### config.mk
export PLATFORM = ihp-sg13g2
export DESIGN_NAME = sprite_path_mover
export DESIGN_NICKNAME = d
export VERILOG_FILES = /design/src/rtl/sprite_path_pkg.sv /design/src/rtl/sprite_move_tick.sv /design/src/rtl/sprite_path_mover.sv
export SDC_FILE = /design/constraint.sdc
export NUM_CORES = 1
export LEC_CHECK = 0
export ABC_CLOCK_PERIOD_IN_PS = 4600
export BUFFER_PORTS_ARGS = -buffer_cell sg13g2_buf_4
export CAP_MARGIN = 20
export CORE_MARGIN = 30
export CORE_UTILIZATION = 56
export CTS_BUF_LIST = sg13g2_buf_4 sg13g2_buf_8
export CTS_CLUSTER_DIAMETER = 150
export CTS_CLUSTER_SIZE = 7
export DETAILED_ROUTE_END_ITERATION = 6
export PLACE_DENSITY = 0.74
export SLEW_MARGIN = 25
export SYNTH_ARGS = -nofsm -noshare
export SYNTH_HDL_FRONTEND = slang
export SYNTH_SLANG_ARGS = --single-unit
### constraint.sdc
create_clock -name clock -period 4.6 [get_ports clock]
set_input_delay 0.69 -clock clock [delete_from_list [all_inputs] [get_ports clock]]
set_output_delay 0.69 -clock clock [all_outputs]
set_load 0.05 [all_outputs]
### src/rtl/sprite_path_pkg.sv
// Shared types and table field layout for the sprite path mover.
// Field offsets are functions of the coordinate widths so every user agrees on one layout.
package sprite_path_pkg;

  localparam logic [1:0] DirDownRight = 2'd0;  // x+1, y+1
  localparam logic [1:0] DirDownLeft  = 2'd1;  // x-1, y+1
  localparam logic [1:0] DirUpRight   = 2'd2;  // x+1, y-1
  localparam logic [1:0] DirUpLeft    = 2'd3;  // x-1, y-1

  typedef enum logic [2:0] {
    StInit,
    StIdle,
    StScan,
    StErase,
    StUpdate,
    StDraw
  } state_e;

  // Segment entry {valid, slope, c[xw:0], x_lo, x_hi}, LSB-aligned.
  function automatic int unsigned seg_w(input int unsigned xw);
    return 3 * xw + 3;
  endfunction

  function automatic int unsigned seg_lo_lsb(input int unsigned xw);
    return xw;
  endfunction

  function automatic int unsigned seg_c_lsb(input int unsigned xw);
    return 2 * xw;
  endfunction

  function automatic int unsigned seg_slope_bit(input int unsigned xw);
    return 3 * xw + 1;
  endfunction

  function automatic int unsigned seg_valid_bit(input int unsigned xw);
    return 3 * xw + 2;
  endfunction

  // Portal entry {valid, trig_x, trig_y, dst_x, dst_y}, LSB-aligned.
  function automatic int unsigned port_w(input int unsigned xw, input int unsigned yw);
    return 2 * (xw + yw) + 1;
  endfunction

  function automatic int unsigned port_dx_lsb(input int unsigned yw);
    return yw;
  endfunction

  function automatic int unsigned port_ty_lsb(input int unsigned xw, input int unsigned yw);
    return xw + yw;
  endfunction

  function automatic int unsigned port_tx_lsb(input int unsigned xw, input int unsigned yw);
    return xw + 2 * yw;
  endfunction

  function automatic int unsigned port_valid_bit(input int unsigned xw, input int unsigned yw);
    return 2 * (xw + yw);
  endfunction

endpackage

### src/rtl/sprite_move_tick.sv
// Free-running move-rate divider: pulses tick_o for one cycle every TICK_DIV clocks.
module sprite_move_tick #(
  parameter int unsigned TICK_DIV = 6250000
) (
  input  logic clk_i,
  input  logic rst_ni,
  output logic tick_o
);

  localparam int unsigned CntW = (TICK_DIV > 1) ? $clog2(TICK_DIV) : 1;

  logic [CntW-1:0] cnt_q, cnt_d;

  assign tick_o = (cnt_q == CntW'(TICK_DIV - 1));

  always_comb begin
    cnt_d = cnt_q + 1'b1;
    if (tick_o) begin
      cnt_d = '0;
    end
  end

  always_ff @(posedge clk_i or negedge rst_ni) begin
    if (!rst_ni) begin
      cnt_q <= '0;
    end else begin
      cnt_q <= cnt_d;
    end
  end

endmodule

### src/rtl/sprite_path_mover.sv
// Diagonal sprite mover: validates each step against loadable walkway/portal tables,
// then sequences the drawer through erase-background and draw-character.
module sprite_path_mover
  import sprite_path_pkg::*;
#(
  parameter int unsigned X_W        = 9,
  parameter int unsigned Y_W        = 8,
  parameter int unsigned NUM_SEG    = 8,
  parameter int unsigned NUM_PORTAL = 2,
  parameter int unsigned TICK_DIV   = 6250000,
  parameter int unsigned START_X    = 95,
  parameter int unsigned START_Y    = 221,
  localparam int unsigned MaxN  = (NUM_SEG > NUM_PORTAL) ? NUM_SEG : NUM_PORTAL,
  localparam int unsigned AW    = (MaxN > 1) ? $clog2(MaxN) : 1,
  localparam int unsigned CFG_W = (seg_w(X_W) > port_w(X_W, Y_W)) ? seg_w(X_W)
                                                                   : port_w(X_W, Y_W)
) (
  input  logic             clock,
  input  logic             resetn,
  input  logic             move,
  input  logic [1:0]       dir,
  input  logic             doneBG,
  input  logic             doneChar,
  input  logic             cfg_we,
  input  logic             cfg_sel,
  input  logic [AW-1:0]    cfg_addr,
  input  logic [CFG_W-1:0] cfg_data,
  output logic [X_W-1:0]   xCoordinate,
  output logic [Y_W-1:0]   yCoordinate,
  output logic             drawBG,
  output logic             drawChar,
  output logic             busy,
  output logic             moveOk,
  output logic             moveBlocked,
  output logic             teleported
);

  localparam int unsigned SegW    = seg_w(X_W);
  localparam int unsigned PortW   = port_w(X_W, Y_W);
  localparam int unsigned SegLo   = seg_lo_lsb(X_W);
  localparam int unsigned SegC    = seg_c_lsb(X_W);
  localparam int unsigned SegSlp  = seg_slope_bit(X_W);
  localparam int unsigned SegVld  = seg_valid_bit(X_W);
  localparam int unsigned PortDx  = port_dx_lsb(Y_W);
  localparam int unsigned PortTy  = port_ty_lsb(X_W, Y_W);
  localparam int unsigned PortTx  = port_tx_lsb(X_W, Y_W);
  localparam int unsigned PortVld = port_valid_bit(X_W, Y_W);
  localparam int unsigned NScan   = NUM_PORTAL + NUM_SEG;
  localparam int unsigned IW      = (NScan > 1) ? $clog2(NScan) : 1;
  localparam int unsigned SW      = X_W + 2;

  state_e         state_q, state_d;
  logic [X_W-1:0] x_q, x_d, nx_q, nx_d, dst_x_q, dst_x_d;
  logic [Y_W-1:0] y_q, y_d, ny_q, ny_d, dst_y_q, dst_y_d;
  logic           tele_q, tele_d;
  logic           blocked_q, blocked_d;
  logic [IW-1:0]  idx_q, idx_d;

  logic [SegW-1:0]  seg_q  [NUM_SEG];
  logic [PortW-1:0] port_q [NUM_PORTAL];

  logic tick;

  sprite_move_tick #(
    .TICK_DIV(TICK_DIV)
  ) u_tick (
    .clk_i (clock),
    .rst_ni(resetn),
    .tick_o(tick)
  );

  assign busy        = (state_q != StIdle);
  assign drawBG      = (state_q == StErase);
  assign drawChar    = (state_q == StDraw);
  assign moveOk      = (state_q == StUpdate);
  assign teleported  = moveOk & tele_q;
  assign moveBlocked = blocked_q;
  assign xCoordinate = x_q;
  assign yCoordinate = y_q;

  always_ff @(posedge clock or negedge resetn) begin
    if (!resetn) begin
      for (int i = 0; i < NUM_SEG; i++) seg_q[i] <= '0;
      for (int i = 0; i < NUM_PORTAL; i++) port_q[i] <= '0;
    end else if (cfg_we && !busy) begin
      for (int i = 0; i < NUM_SEG; i++) begin
        if (!cfg_sel && cfg_addr == AW'(i)) seg_q[i] <= cfg_data[SegW-1:0];
      end
      for (int i = 0; i < NUM_PORTAL; i++) begin
        if (cfg_sel && cfg_addr == AW'(i)) port_q[i] <= cfg_data[PortW-1:0];
      end
    end
  end

  // Candidate carries one extra bit so wrap below 0 or past 2^W-1 shows up in the MSB.
  logic [X_W:0] cand_x;
  logic [Y_W:0] cand_y;
  logic         cand_off;

  always_comb begin
    cand_x = {1'b0, x_q} + 1'b1;
    cand_y = {1'b0, y_q} + 1'b1;
    unique case (dir)
      DirDownRight: begin
        cand_x = {1'b0, x_q} + 1'b1;
        cand_y = {1'b0, y_q} + 1'b1;
      end
      DirDownLeft: begin
        cand_x = {1'b0, x_q} - 1'b1;
        cand_y = {1'b0, y_q} + 1'b1;
      end
      DirUpRight: begin
        cand_x = {1'b0, x_q} + 1'b1;
        cand_y = {1'b0, y_q} - 1'b1;
      end
      DirUpLeft: begin
        cand_x = {1'b0, x_q} - 1'b1;
        cand_y = {1'b0, y_q} - 1'b1;
      end
      default: ;
    endcase
    cand_off = cand_x[X_W] | cand_y[Y_W] | (cand_x == '0) | (cand_y == '0);
  end

  // Scan index walks portals first, then segments.
  logic [PortW-1:0]     cur_port;
  logic [SegW-1:0]      cur_seg;
  logic                 in_portals, port_hit, seg_hit;
  logic signed [SW-1:0] nx_s, ny_s, c_s, line_y;

  always_comb begin
    cur_port = '0;
    cur_seg  = '0;
    for (int i = 0; i < NUM_PORTAL; i++) begin
      if (idx_q == IW'(i)) cur_port = port_q[i];
    end
    for (int i = 0; i < NUM_SEG; i++) begin
      if (idx_q == IW'(NUM_PORTAL + i)) cur_seg = seg_q[i];
    end
    in_portals = (idx_q < IW'(NUM_PORTAL));

    port_hit = cur_port[PortVld] && (cur_port[PortTx +: X_W] == nx_q)
               && (cur_port[PortTy +: Y_W] == ny_q);

    nx_s   = SW'(nx_q);
    ny_s   = SW'(ny_q);
    c_s    = SW'(cur_seg[SegC +: X_W + 1]);
    line_y = cur_seg[SegSlp] ? (nx_s - c_s) : (c_s - nx_s);
    seg_hit = cur_seg[SegVld] && (ny_s == line_y)
              && (cur_seg[SegLo +: X_W] <= nx_q) && (nx_q <= cur_seg[X_W-1:0]);
  end

  always_comb begin
    state_d   = state_q;
    x_d       = x_q;
    y_d       = y_q;
    nx_d      = nx_q;
    ny_d      = ny_q;
    dst_x_d   = dst_x_q;
    dst_y_d   = dst_y_q;
    tele_d    = tele_q;
    idx_d     = idx_q;
    blocked_d = 1'b0;
    unique case (state_q)
      StInit: state_d = StDraw;
      StIdle: begin
        if (move && tick) begin
          nx_d   = cand_x[X_W-1:0];
          ny_d   = cand_y[Y_W-1:0];
          tele_d = 1'b0;
          idx_d  = '0;
          if (cand_off) begin
            blocked_d = 1'b1;
          end else begin
            state_d = StScan;
          end
        end
      end
      StScan: begin
        if (in_portals && port_hit) begin
          tele_d  = 1'b1;
          dst_x_d = cur_port[PortDx +: X_W];
          dst_y_d = cur_port[Y_W-1:0];
          state_d = StErase;
        end else if (!in_portals && seg_hit) begin
          state_d = StErase;
        end else if (idx_q == IW'(NScan - 1)) begin
          blocked_d = 1'b1;
          state_d   = StIdle;
        end else begin
          idx_d = idx_q + 1'b1;
        end
      end
      StErase: begin
        if (doneBG) state_d = StUpdate;
      end
      StUpdate: begin
        x_d     = tele_q ? dst_x_q : nx_q;
        y_d     = tele_q ? dst_y_q : ny_q;
        state_d = StDraw;
      end
      StDraw: begin
        if (doneChar) state_d = StIdle;
      end
      default: state_d = StInit;
    endcase
  end

  always_ff @(posedge clock or negedge resetn) begin
    if (!resetn) begin
      state_q   <= StInit;
      x_q       <= X_W'(START_X);
      y_q       <= Y_W'(START_Y);
      nx_q      <= '0;
      ny_q      <= '0;
      dst_x_q   <= '0;
      dst_y_q   <= '0;
      tele_q    <= 1'b0;
      blocked_q <= 1'b0;
      idx_q     <= '0;
    end else begin
      state_q   <= state_d;
      x_q       <= x_d;
      y_q       <= y_d;
      nx_q      <= nx_d;
      ny_q      <= ny_d;
      dst_x_q   <= dst_x_d;
      dst_y_q   <= dst_y_d;
      tele_q    <= tele_d;
      blocked_q <= blocked_d;
      idx_q     <= idx_d;
    end
  end

endmodule

==> results of run 1 <==
area by class of cell:
type | instances | area [um2]
clock buffers | 81 | 1910
clock inverters | 2 | 16.3
fillers | 3217 | 26600
inverters | 56 | 307
multi-input cells | 1257 | 15600
flip-flops and latches | 393 | 19300
repair buffers | 296 | 2650
synthesized netlist by cell type (all sizes together) (9+ instances only):
library cell    n  area share [%]
a22oi          80             2.3
nand2         115             2.2
a21o           17            0.58
inv            56            0.82
xor2            9            0.35
a21oi          74             1.8
a221oi         19            0.74
nor2b          22            0.60
buf           224             6.1
nand4          15            0.44
nor4           24            0.76
and3           17            0.58
and4           12            0.47
nand3b         21            0.71
or2             9            0.22
xnor2          64             2.5
or3             9            0.31
nor3           28            0.72
nand3          81             2.0
mux2          364              18
nor2           85             1.7
and2           46             1.1
nand2b         25            0.62
dfrbpq        393              51
o21ai         115             2.8
final timing paths:
kind / cells past startpoint / slack, ps / end
setup reg to reg: 15 / 1030 / idx_q[1]
setup / recovery: 15 / 1030 / idx_q[1]
min in group asynchronous: 1 / 590 / seg_q[133]
max in group asynchronous: 6 / 2710 / yCoordinate[7]
hold / removal: 1 / 290 / u_tick.cnt_q[0]
hold reg to reg: 1 / 290 / u_tick.cnt_q[0]
power by group through the flow:
stage               Sequential [mW]  Combinational, mW  Clock (mW)
finish                         5.66              0.877        2.20
global route                   5.70              0.948        2.32
CTS                            5.66              0.864        2.19
detailed placement             5.69              0.858           0
global placement               5.68              0.830           0
floorplan                      5.57              0.659           0
cells by family (layout without fill, tap and decap cells):
kind of cell,Yosys count,count (layout),share of synthesized area [%]
mux,367,367,18.0
flops,393,393,51.5
xor+xnor,73,73,2.83
compound gates,305,305,8.23
buf+inv,280,435,6.96
simple gates,512,512,12.5
registers in the layout (all words and copies together) (netlist names):
register,flops
idx_q,4
dst_y_q,8
moveBlocked,1
seg_q,240
state_q,3
nx_q,9
u_tick.cnt_q,23
dst_x_q,9
port_q,70
xCoordinate,9
ny_q,8
tele_q,1
yCoordinate,8
layout by cell type (no fill, tap or decap), types with 24 or more instances in the layout:
| cell type | Yosys | routed |
|---|---|---|
| o21ai_1 | 115 | 115 |
| nand2_1 | 115 | 115 |
| nor3_1 | 26 | 26 |
| inv_1 | 55 | 56 |
| xnor2_1 | 64 | 64 |
| mux2_1 | 364 | 364 |
| and2_1 | 45 | 45 |
| nand3_1 | 81 | 81 |
| nor2_1 | 80 | 80 |
| a21oi_1 | 73 | 73 |
| nand2b_1 | 24 | 24 |
| buf_4 | 15 | 69 |
| buf_1 | 147 | 225 |
| dfrbpq_1 | 393 | 393 |
| buf_8 | 21 | 81 |
| a22oi_1 | 80 | 80 |
layer usage:
metal | up-vias | GRT usage (%)
Metal5 | - | 0
Metal4 | 14 | 1.06
Metal3 | 674 | 16.6
Metal2 | 7377 | 24.3
Metal1 | 7355 | -
==> flow_summary.json, run 1 <==
{
  "port_buffers": 69,
  "cts_resized": 0,
  "max_slew_margin_pct": 60.9,
  "power_frac_clock_pct": 25.2,
  "gr-total-overflow": 0,
  "path_delay_family": "compound AO/OA/AOI/OAI gates",
  "routed-wl-metal4_um": 5550,
  "hp-start": "u_tick.cnt_q[0]",
  "syn_inst": 1930,
  "setup_slack_ps": 1030,
  "setup_tns_ps": 0,
  "yosys_warnings": 1,
  "ant_nets": 0,
  "antenna_found_initial": 0,
  "cts_buffer_depth": 3,
  "maxCapViolCount": 0,
  "n_antenna_cell": 0,
  "dr.max_layer_used": "Metal5",
  "ys_ff_latch": 393,
  "crit_fanout": 8,
  "synth.cell_area_um2": 37400,
  "syn_area_per_cell_um2": 19.4,
  "metal3_length_um": 36700,
  "period_share_pct": 77.7,
  "tightest_slew_ps": 980,
  "dieHeight_um": 318,
  "track_usage_pct": 10.3,
  "fanout_violations": 1,
  "p_int_mw": 7.19,
  "end_kind": "flop",
  "yosysSeqAreaShare_pct": 51.5,
  "drc": 0,
  "yosys.cell_types.count": 39,
  "clkTransAtPathRegs_ps": 30,
  "p_leak_nw": 1930,
  "path_cells": "buf_1 > buf_1 > nor2_1 > a22oi_1 > and2_1 > or3_1 > a221oi_1 > nand2_1 > a221oi_1 > nor2_1 > o21ai_1 > a221oi_1 > o21ai_1 > nand3_1 > mux2_1",
  "drt_first_pass_iters": 5,
  "power.density_nw_per_um2": 220,
  "crit_buf_inv": 2,
  "critPathKind": "reg -> reg",
  "fmax_ghz": 0.280,
  "finalMaxSlewViolations": 0,
  "fin_area_um2": 39700,
  "dp_slack_ps": 1200,
  "grt_pass1_wl_um": 121000,
  "drt-metal2-wl_um": 39500,
  "whs_ps": 285,
  "layout-drive-gt1-share_pct": 8.30,
  "violations": "max-fanout violations",
  "synthesis.nets": 1977,
  "hold_buffers": 0,
  "cp.required_ps": 4830,
  "place_inst": 2002,
  "syn_to_final_growth_pct": 6.10,
  "total_power_mw": 8.73,
  "coreArea_um2": 66300,
  "drt_first_iter_violations": 1027,
  "first_global_vias": 15700,
  "fin_skew_ps": 12.7,
  "status": "finished with violations",
  "vias_per_cell": 7.40,
  "crit_arrival_ps": 3800,
  "placed_area_um2": 37800,
  "std_cell_rows": 68,
  "setup_viol": 0,
  "worstHoldPathType": "reg -> reg",
  "period_minus_slack_ps": 3570,
  "synth_ff_type": "dfrbpq_1",
  "tap_cells": 0,
  "final_cells": 2085,
  "crit_path_top_delay_cell": "nor2_1",
  "htree_levels": 4,
  "avgRoutedWirePerCell_um": 39.3,
  "cts_tree": "done",
  "clock_latency_ps": 340,
  "start_kind": "flop",
  "cts_buffers": 74,
  "hold_viol_final": 0,
  "die_width_um": 318,
  "utilization_pct": 59.9,
  "hpwl_um": 64000,
  "critPathLaunch": "idx_q[3]",
  "comb_power_share_pct": 10.0,
  "seqPwrFrac_pct": 64.8,
  "p_sw_share_pct": 17.7,
  "vias": 15400,
  "max_stage_delay_ps": 450,
  "p_switching_mw": 1.55,
  "grt_setup_unrepaired": "false",
  "grt_max_degree": 17,
  "routabilityCongestion": 0.539,
  "r2r_start": "idx_q[3]",
  "clock_sinks": 393,
  "crit_path_frequent_cell": "a221oi_1",
  "cts_setup_buffers": 0,
  "start_util_pct": 56.5,
  "clock_tree.root_cell": "buf_8",
  "fin_nets": 2125,
  "die_area_um2": 101000,
  "peakVddDrop_mv": 2.95,
  "pin_count": 70,
  "wl_um": 81900
}
No activity file was read; power rests on OpenSTA's default activity.
==> run 2, diff against run 1 <==
--- a/config.mk
+++ b/config.mk
@@ -5,7 +5,7 @@
 export SDC_FILE = /design/constraint.sdc
 export NUM_CORES = 1
 export LEC_CHECK = 0
-export ABC_CLOCK_PERIOD_IN_PS = 4600
+export ABC_CLOCK_PERIOD_IN_PS = 3100
 export BUFFER_PORTS_ARGS = -buffer_cell sg13g2_buf_4
 export CAP_MARGIN = 20
 export CORE_MARGIN = 30
@@ -14,7 +14,7 @@
 export CTS_CLUSTER_DIAMETER = 150
 export CTS_CLUSTER_SIZE = 7
 export DETAILED_ROUTE_END_ITERATION = 6
-export PLACE_DENSITY = 0.74
+export PLACE_DENSITY = 0.77
 export SLEW_MARGIN = 25
 export SYNTH_ARGS = -nofsm -noshare
 export SYNTH_HDL_FRONTEND = slang
==> constraint.sdc (replaced) <==
create_clock -name clock -period 3.1 [get_ports clock]
set_input_delay 0.465 -clock clock [delete_from_list [all_inputs] [get_ports clock]]
set_output_delay 0.465 -clock clock [all_outputs]
set_load 0.05 [all_outputs]
==> flow_summary.json, run 2 (synthesis results as in run 1) <==
{
  "setup_viol": 0,
  "first_global_vias": 16000,
  "syn_to_final_growth_pct": 7.27,
  "finalMaxSlewViolations": 0,
  "avgRoutedWirePerCell_um": 38.9,
  "ant_nets": 0,
  "tap_cells": 0,
  "layout-drive-gt1-share_pct": 9.58,
  "crit_arrival_ps": 3180,
  "start_util_pct": 56.5,
  "largest_reg_flops": 240,
  "vias": 15800,
  "grt_pass1_wl_um": 123000,
  "fin_skew_ps": 26.0,
  "gr-total-overflow": 0,
  "critPathKind": "reg -> reg",
  "cts_buffer_depth": 3,
  "crit_fanout": 8,
  "antenna_found_initial": 0,
  "hold_viol_final": 0,
  "mostFrequentLayoutCells": "dfrbpq_1 (393), mux2_1 (364), buf_1 (241), nand2_1 (115), o21ai_1 (115)",
  "grt_setup_unrepaired": "false",
  "maxCapViolCount": 0,
  "routabilityCongestion": 0.570,
  "hold_buffers": 0,
  "std_cell_rows": 68,
  "end_kind": "flop",
  "final_common_cell": "dfrbpq_1",
  "fmax_ghz": 0.337,
  "tightest_slew_ps": 730,
  "power.density_nw_per_um2": 324,
  "cp.required_ps": 3320,
  "worstHoldPathType": "reg -> reg",
  "clock_latency_ps": 350,
  "vias_per_cell": 7.41,
  "clock_tree.root_cell": "buf_8",
  "cts_buffers": 74,
  "die_area_um2": 101000,
  "reg2reg_depth": 15,
  "hpwl_um": 64300,
  "track_usage_pct": 10.4,
  "start_kind": "flop",
  "period_share_pct": 95.7,
  "violations": "max-fanout violations",
  "setup_tns_ps": 0,
  "regMostFlops": "seg_q",
  "port_buffers": 69,
  "wl_um": 82800,
  "fanout_violations": 1,
  "drt_first_pass_iters": 5,
  "clock_sinks": 393,
  "drt_first_iter_violations": 1221,
  "dieHeight_um": 318,
  "status": "finished with violations",
  "total_power_mw": 13.0,
  "peakVddDrop_mv": 5.47,
  "coreArea_um2": 66300,
  "place_inst": 2045,
  "clkTransAtPathRegs_ps": 40,
  "final_cells": 2130,
  "period_minus_slack_ps": 2970,
  "largestRegisters": "seg_q (240), port_q (70), u_tick.cnt_q (23)",
  "htree_levels": 4,
  "fin_nets": 2170,
  "n_antenna_cell": 0,
  "cts_tree": "done",
  "whs_ps": 282,
  "die_width_um": 318,
  "pin_count": 70,
  "drc": 0,
  "setup_slack_ps": 133,
  "max_slew_margin_pct": 70.9,
  "p_leak_nw": 1910,
  "dp_slack_ps": 129,
  "grt_max_degree": 17,
  "min_path_cells": 1
}
run 2: changes by cell type in the layout (fill, tap and decap cells not counted):
| cell | delta |
|---|---|
| nor4_1 | -1 |
| buf_8 | +2 |
| buf_2 | +24 |
| or3_1 | -1 |
| buf_1 | +16 |
| nor4_2 | +1 |
| or3_2 | +1 |
| buf_4 | +3 |
run 2: metrics by stage:
stage | cell area, um2 | util (%)
final | 40100 | 60.6
after global routing | 40100 | 60.6
after CTS | 40100 | 60.5
after detailed placement | 38200 | 57.6
after global placement | 38200 | 57.6
after floorplan | 37400 | -
run 2: what timing repair did:
action | 4_1_cts | 5_1_grt
setup endpoints to repair | 0 | 5
gates resized for setup | 0 | 2
setup buffers | 0 | 2
run 2: path summary, 6_finish.rpt:
| kind | from | end | slack, ps |
|---|---|---|---|
| worst min-delay path | u_tick.cnt_q[3] | u_tick.cnt_q[3] | 280 |
| worst max-delay path | idx_q[0] | idx_q[3] | 130 |
| min in group asynchronous | resetn | seg_q[5] | 350 |
| worst max register to register | idx_q[0] | idx_q[3] | 130 |
| max in group asynchronous | resetn | seg_q[202] | 1740 |
| worst min register to register | u_tick.cnt_q[3] | u_tick.cnt_q[3] | 280 |
run 2: worst max-delay path, cell delays in order, from the launching register on:
cell      delay (ps)
dfrbpq_1         270
buf_1            220
inv_1            250
buf_1            230
nand4_1           70
and4_1           180
a21oi_1          100
nor4_2           210
and2_1           130
a221oi_1         120
a221oi_1         210
and4_1           180
and4_1           160
o21ai_1          200
and2_2           170
a21o_1           120
run 2: final cells by class:
class,count,area [um2]
timing repair buffer,341,3080
multi-input combinational,1257,15600
fill,3172,26100
sequential,393,19300
clock inverter,2,16.3
inverter,56,307
clock buffer,81,1910
run 2: where the power goes:
group / switching [mW] / total [mW] / internal, mW
clock: 1.38 / 3.30 / 1.92
combinational: 0.584 / 1.31 / 0.729
sequential: 0.361 / 8.38 / 8.02
run 2: routing by layer:
| layer | routed length (um) | track usage [%] |
|---|---|---|
| Metal2 | 39700 | 24.6 |
| Metal5 | 137 | 0 |
| Metal4 | 5530 | 0.902 |
| Metal3 | 37500 | 17.0 |
==> run 3, diff against run 2 <==
--- a/config.mk
+++ b/config.mk
@@ -18,4 +18,5 @@
 export SLEW_MARGIN = 25
 export SYNTH_ARGS = -nofsm -noshare
 export SYNTH_HDL_FRONTEND = slang
+export SYNTH_HIERARCHICAL = 1
 export SYNTH_SLANG_ARGS = --single-unit
==> flow_summary.json, run 3 <==
{
  "crit_path_frequent_cell": "buf_1",
  "final_common_cell": "dfrbpq_1",
  "crit_arrival_ps": 3210,
  "synthesis.nets": 1997,
  "yosysTopAreaCellShare_pct": 51.5,
  "cts_buffer_depth": 3,
  "syn_inst": 1950,
  "fmax_ghz": 0.336,
  "regMostFlops": "seg_q",
  "vias_per_cell": 7.40,
  "clock_sinks": 393,
  "synth_common_cells": "dfrbpq_1 (393), mux2_1 (348), buf_1 (150), o21ai_1 (136), nand2_1 (124)",
  "synth_area_leaders": "dfrbpq_1 (51%), mux2_1 (17%), o21ai_1 (3.3%)",
  "tightest_slew_ps": 778,
  "status": "finished with violations",
  "drt-metal2-wl_um": 39700,
  "worstHoldPathType": "reg -> reg",
  "synth_ff_type": "dfrbpq_1",
  "layout-drive-gt1-share_pct": 9.30,
  "start_kind": "flop",
  "tap_cells": 0,
  "ant_nets": 0,
  "syn_to_final_growth_pct": 7.44,
  "metal3_length_um": 35700,
  "start_util_pct": 56.4,
  "ys_ff_latch": 393,
  "power.density_nw_per_um2": 419,
  "synth.cell_area_um2": 37400,
  "period_minus_slack_ps": 2980,
  "syn_area_per_cell_um2": 19.2,
  "cts_tree": "done",
  "path_delay_family": "simple AND/OR/NAND/NOR gates",
  "fin_nets": 2201,
  "synth.most_common_cell": "dfrbpq_1",
  "fanout_violations": 1,
  "violations": "max-fanout violations",
  "yosys_warnings": 4,
  "antenna_found_initial": 0,
  "peakVddDrop_mv": 5.75,
  "hold_viol_final": 0,
  "dr.max_layer_used": "Metal5",
  "fin_skew_ps": 20.9,
  "wl_um": 81300,
  "end_kind": "flop",
  "coreArea_um2": 66300,
  "pin_count": 70,
  "max_stage_delay_ps": 250,
  "routabilityCongestion": 0.525,
  "max_slew_margin_pct": 69.0,
  "finalMaxSlewViolations": 0,
  "clkTransAtPathRegs_ps": 30,
  "crit_buf_inv": 3,
  "total_power_mw": 16.8,
  "dp_slack_ps": 87.9,
  "synth_top_area_cell": "dfrbpq_1",
  "htree_levels": 4,
  "period_share_pct": 96.0,
  "first_global_vias": 15900,
  "avgRoutedWirePerCell_um": 37.6,
  "fin_area_um2": 40200,
  "final_cells": 2161,
  "crit_path_top_delay_cell": "nor2b_2",
  "setup_slack_ps": 123,
  "vias": 16000,
  "mostFrequentLayoutCells": "dfrbpq_1 (393), mux2_1 (348), buf_1 (254), o21ai_1 (136), nand2_1 (124)",
  "path_cells": "buf_1 > nor2b_2 > buf_1 > a22oi_1 > nor2_1 > o21ai_1 > a221oi_1 > nor2_2 > a22oi_1 > nand2b_1 > a221oi_1 > nand4_1 > nand4_1 > buf_1 > nor2b_2 > a21o_1",
  "dieHeight_um": 318,
  "gr-total-overflow": 0,
  "cts_buffers": 74,
  "crit_fanout": 7,
  "die_area_um2": 101000,
  "p_leak_nw": 1900,
  "drt_first_iter_violations": 1095,
  "critPathKind": "reg -> reg",
  "yosys.cell_types.count": 38,
  "setup_viol": 0,
  "port_buffers": 69,
  "hold_buffers": 0,
  "grt_pass1_wl_um": 121000,
  "routed-wl-metal4_um": 5040,
  "track_usage_pct": 10.2,
  "place_inst": 2069,
  "n_antenna_cell": 0,
  "nFillCells": 3212,
  "yosysSeqAreaShare_pct": 51.5,
  "largestRegisters": "seg_q (240), port_q (70), u_tick/cnt_q (23)",
  "maxCapViolCount": 0,
  "die_width_um": 318,
  "placed_area_um2": 38100,
  "cp.required_ps": 3340,
  "clock_latency_ps": 350,
  "drc": 0,
  "drt_first_pass_iters": 5,
  "hpwl_um": 63200,
  "clock_tree.root_cell": "buf_8",
  "grt_max_degree": 17,
  "largest_reg_flops": 240,
  "std_cell_rows": 68
}
run 3: cell count changes in the layout (fill, tap and decap cells not counted), sizes merged, moves of 7 or more:
cell,previous run,this run
nor2,85,110
o21ai,115,136
a22oi,80,100
mux2,364,348
and3,17,2
and2,46,32
nand3,81,67
a21oi,74,62
xnor2,64,74
nand2,115,124
a21o,17,24
and4,12,5
nor2b,22,29
nor3,28,35
run 3: what timing repair did:
| item | 4_1_cts | 5_1_grt |
|---|---|---|
| setup buffers | 0 | 9 |
| resized for setup | 0 | 8 |
| setup endpoints to repair | 0 | 7 |
run 3: kinds of logic (layout without fill, tap and decap cells):
group,after synthesis,in the layout,share of synthesized area (%)
xor+xnor,82,82,3.18
mux,349,349,17.0
compound gates,342,342,9.33
simple gates,514,514,12.3
flops,393,393,51.5
buf+inv,270,481,6.73
run 3: area by class of cell:
cell class                 instances  area [um2]  share of cell area (%)
sequential                       393       19300                    47.9
multi-input combinational       1287       15600                    38.9
timing repair buffer             346        3070                    7.65
clock buffer                      81        1910                    4.76
inverter                          52         285                   0.709
clock inverter                     2        16.3                  0.0406
run 3: report_power, final:
group | total [mW] | internal, mW | switching, mW
clock | 3.27 | 1.92 | 1.35
combinational | 3.24 | 1.68 | 1.56
sequential | 10.3 | 9.50 | 0.820
run 3: worst paths after layout:
| check | slack, ps | to | depth (start not counted) | startpoint |
|---|---|---|---|---|
| max | 120 | idx_q[1] | 16 | idx_q[3] |
| min | 290 | dst_y_q[5] | 2 | dst_y_q[5] |
| max reg2reg | 120 | idx_q[1] | 16 | idx_q[3] |
| min reg2reg | 290 | dst_y_q[5] | 2 | dst_y_q[5] |
| max in group asynchronous | 1790 | port_q[52] | 5 | resetn |
| min in group asynchronous | 380 | seg_q[40] | 1 | resetn |
run 3: through the flow:
stage | hold WS, ps | TNS (ps) | utilization, %
6_report | 292 | 0 | 60.6
5_1_grt | 243 | -5.92 | 60.6
4_1_cts | 282 | 0 | 60.5
3_5_place_dp | 278 | 0 | 57.6
3_3_place_gp | 274 | 0 | 57.6
2_1_floorplan | 261 | 0 | -
run 3: worst reg2reg max path, delay by kind of cell, from the launching register on:
| kind | cells | stage delay (ps) |
|---|---|---|
| buffers and inverters | 3 | 560 |
| AO/OA/AOI/OAI | 6 | 970 |
| flip-flops | 1 | 220 |
| AND/OR/NAND/NOR | 7 | 1120 |
run 3: metal layers:
layer   up-vias  GRT usage, %
Metal1     7538             -
Metal2     7648          24.7
Metal3      740          16.3
Metal4       58         0.478
Metal5        -         0.184
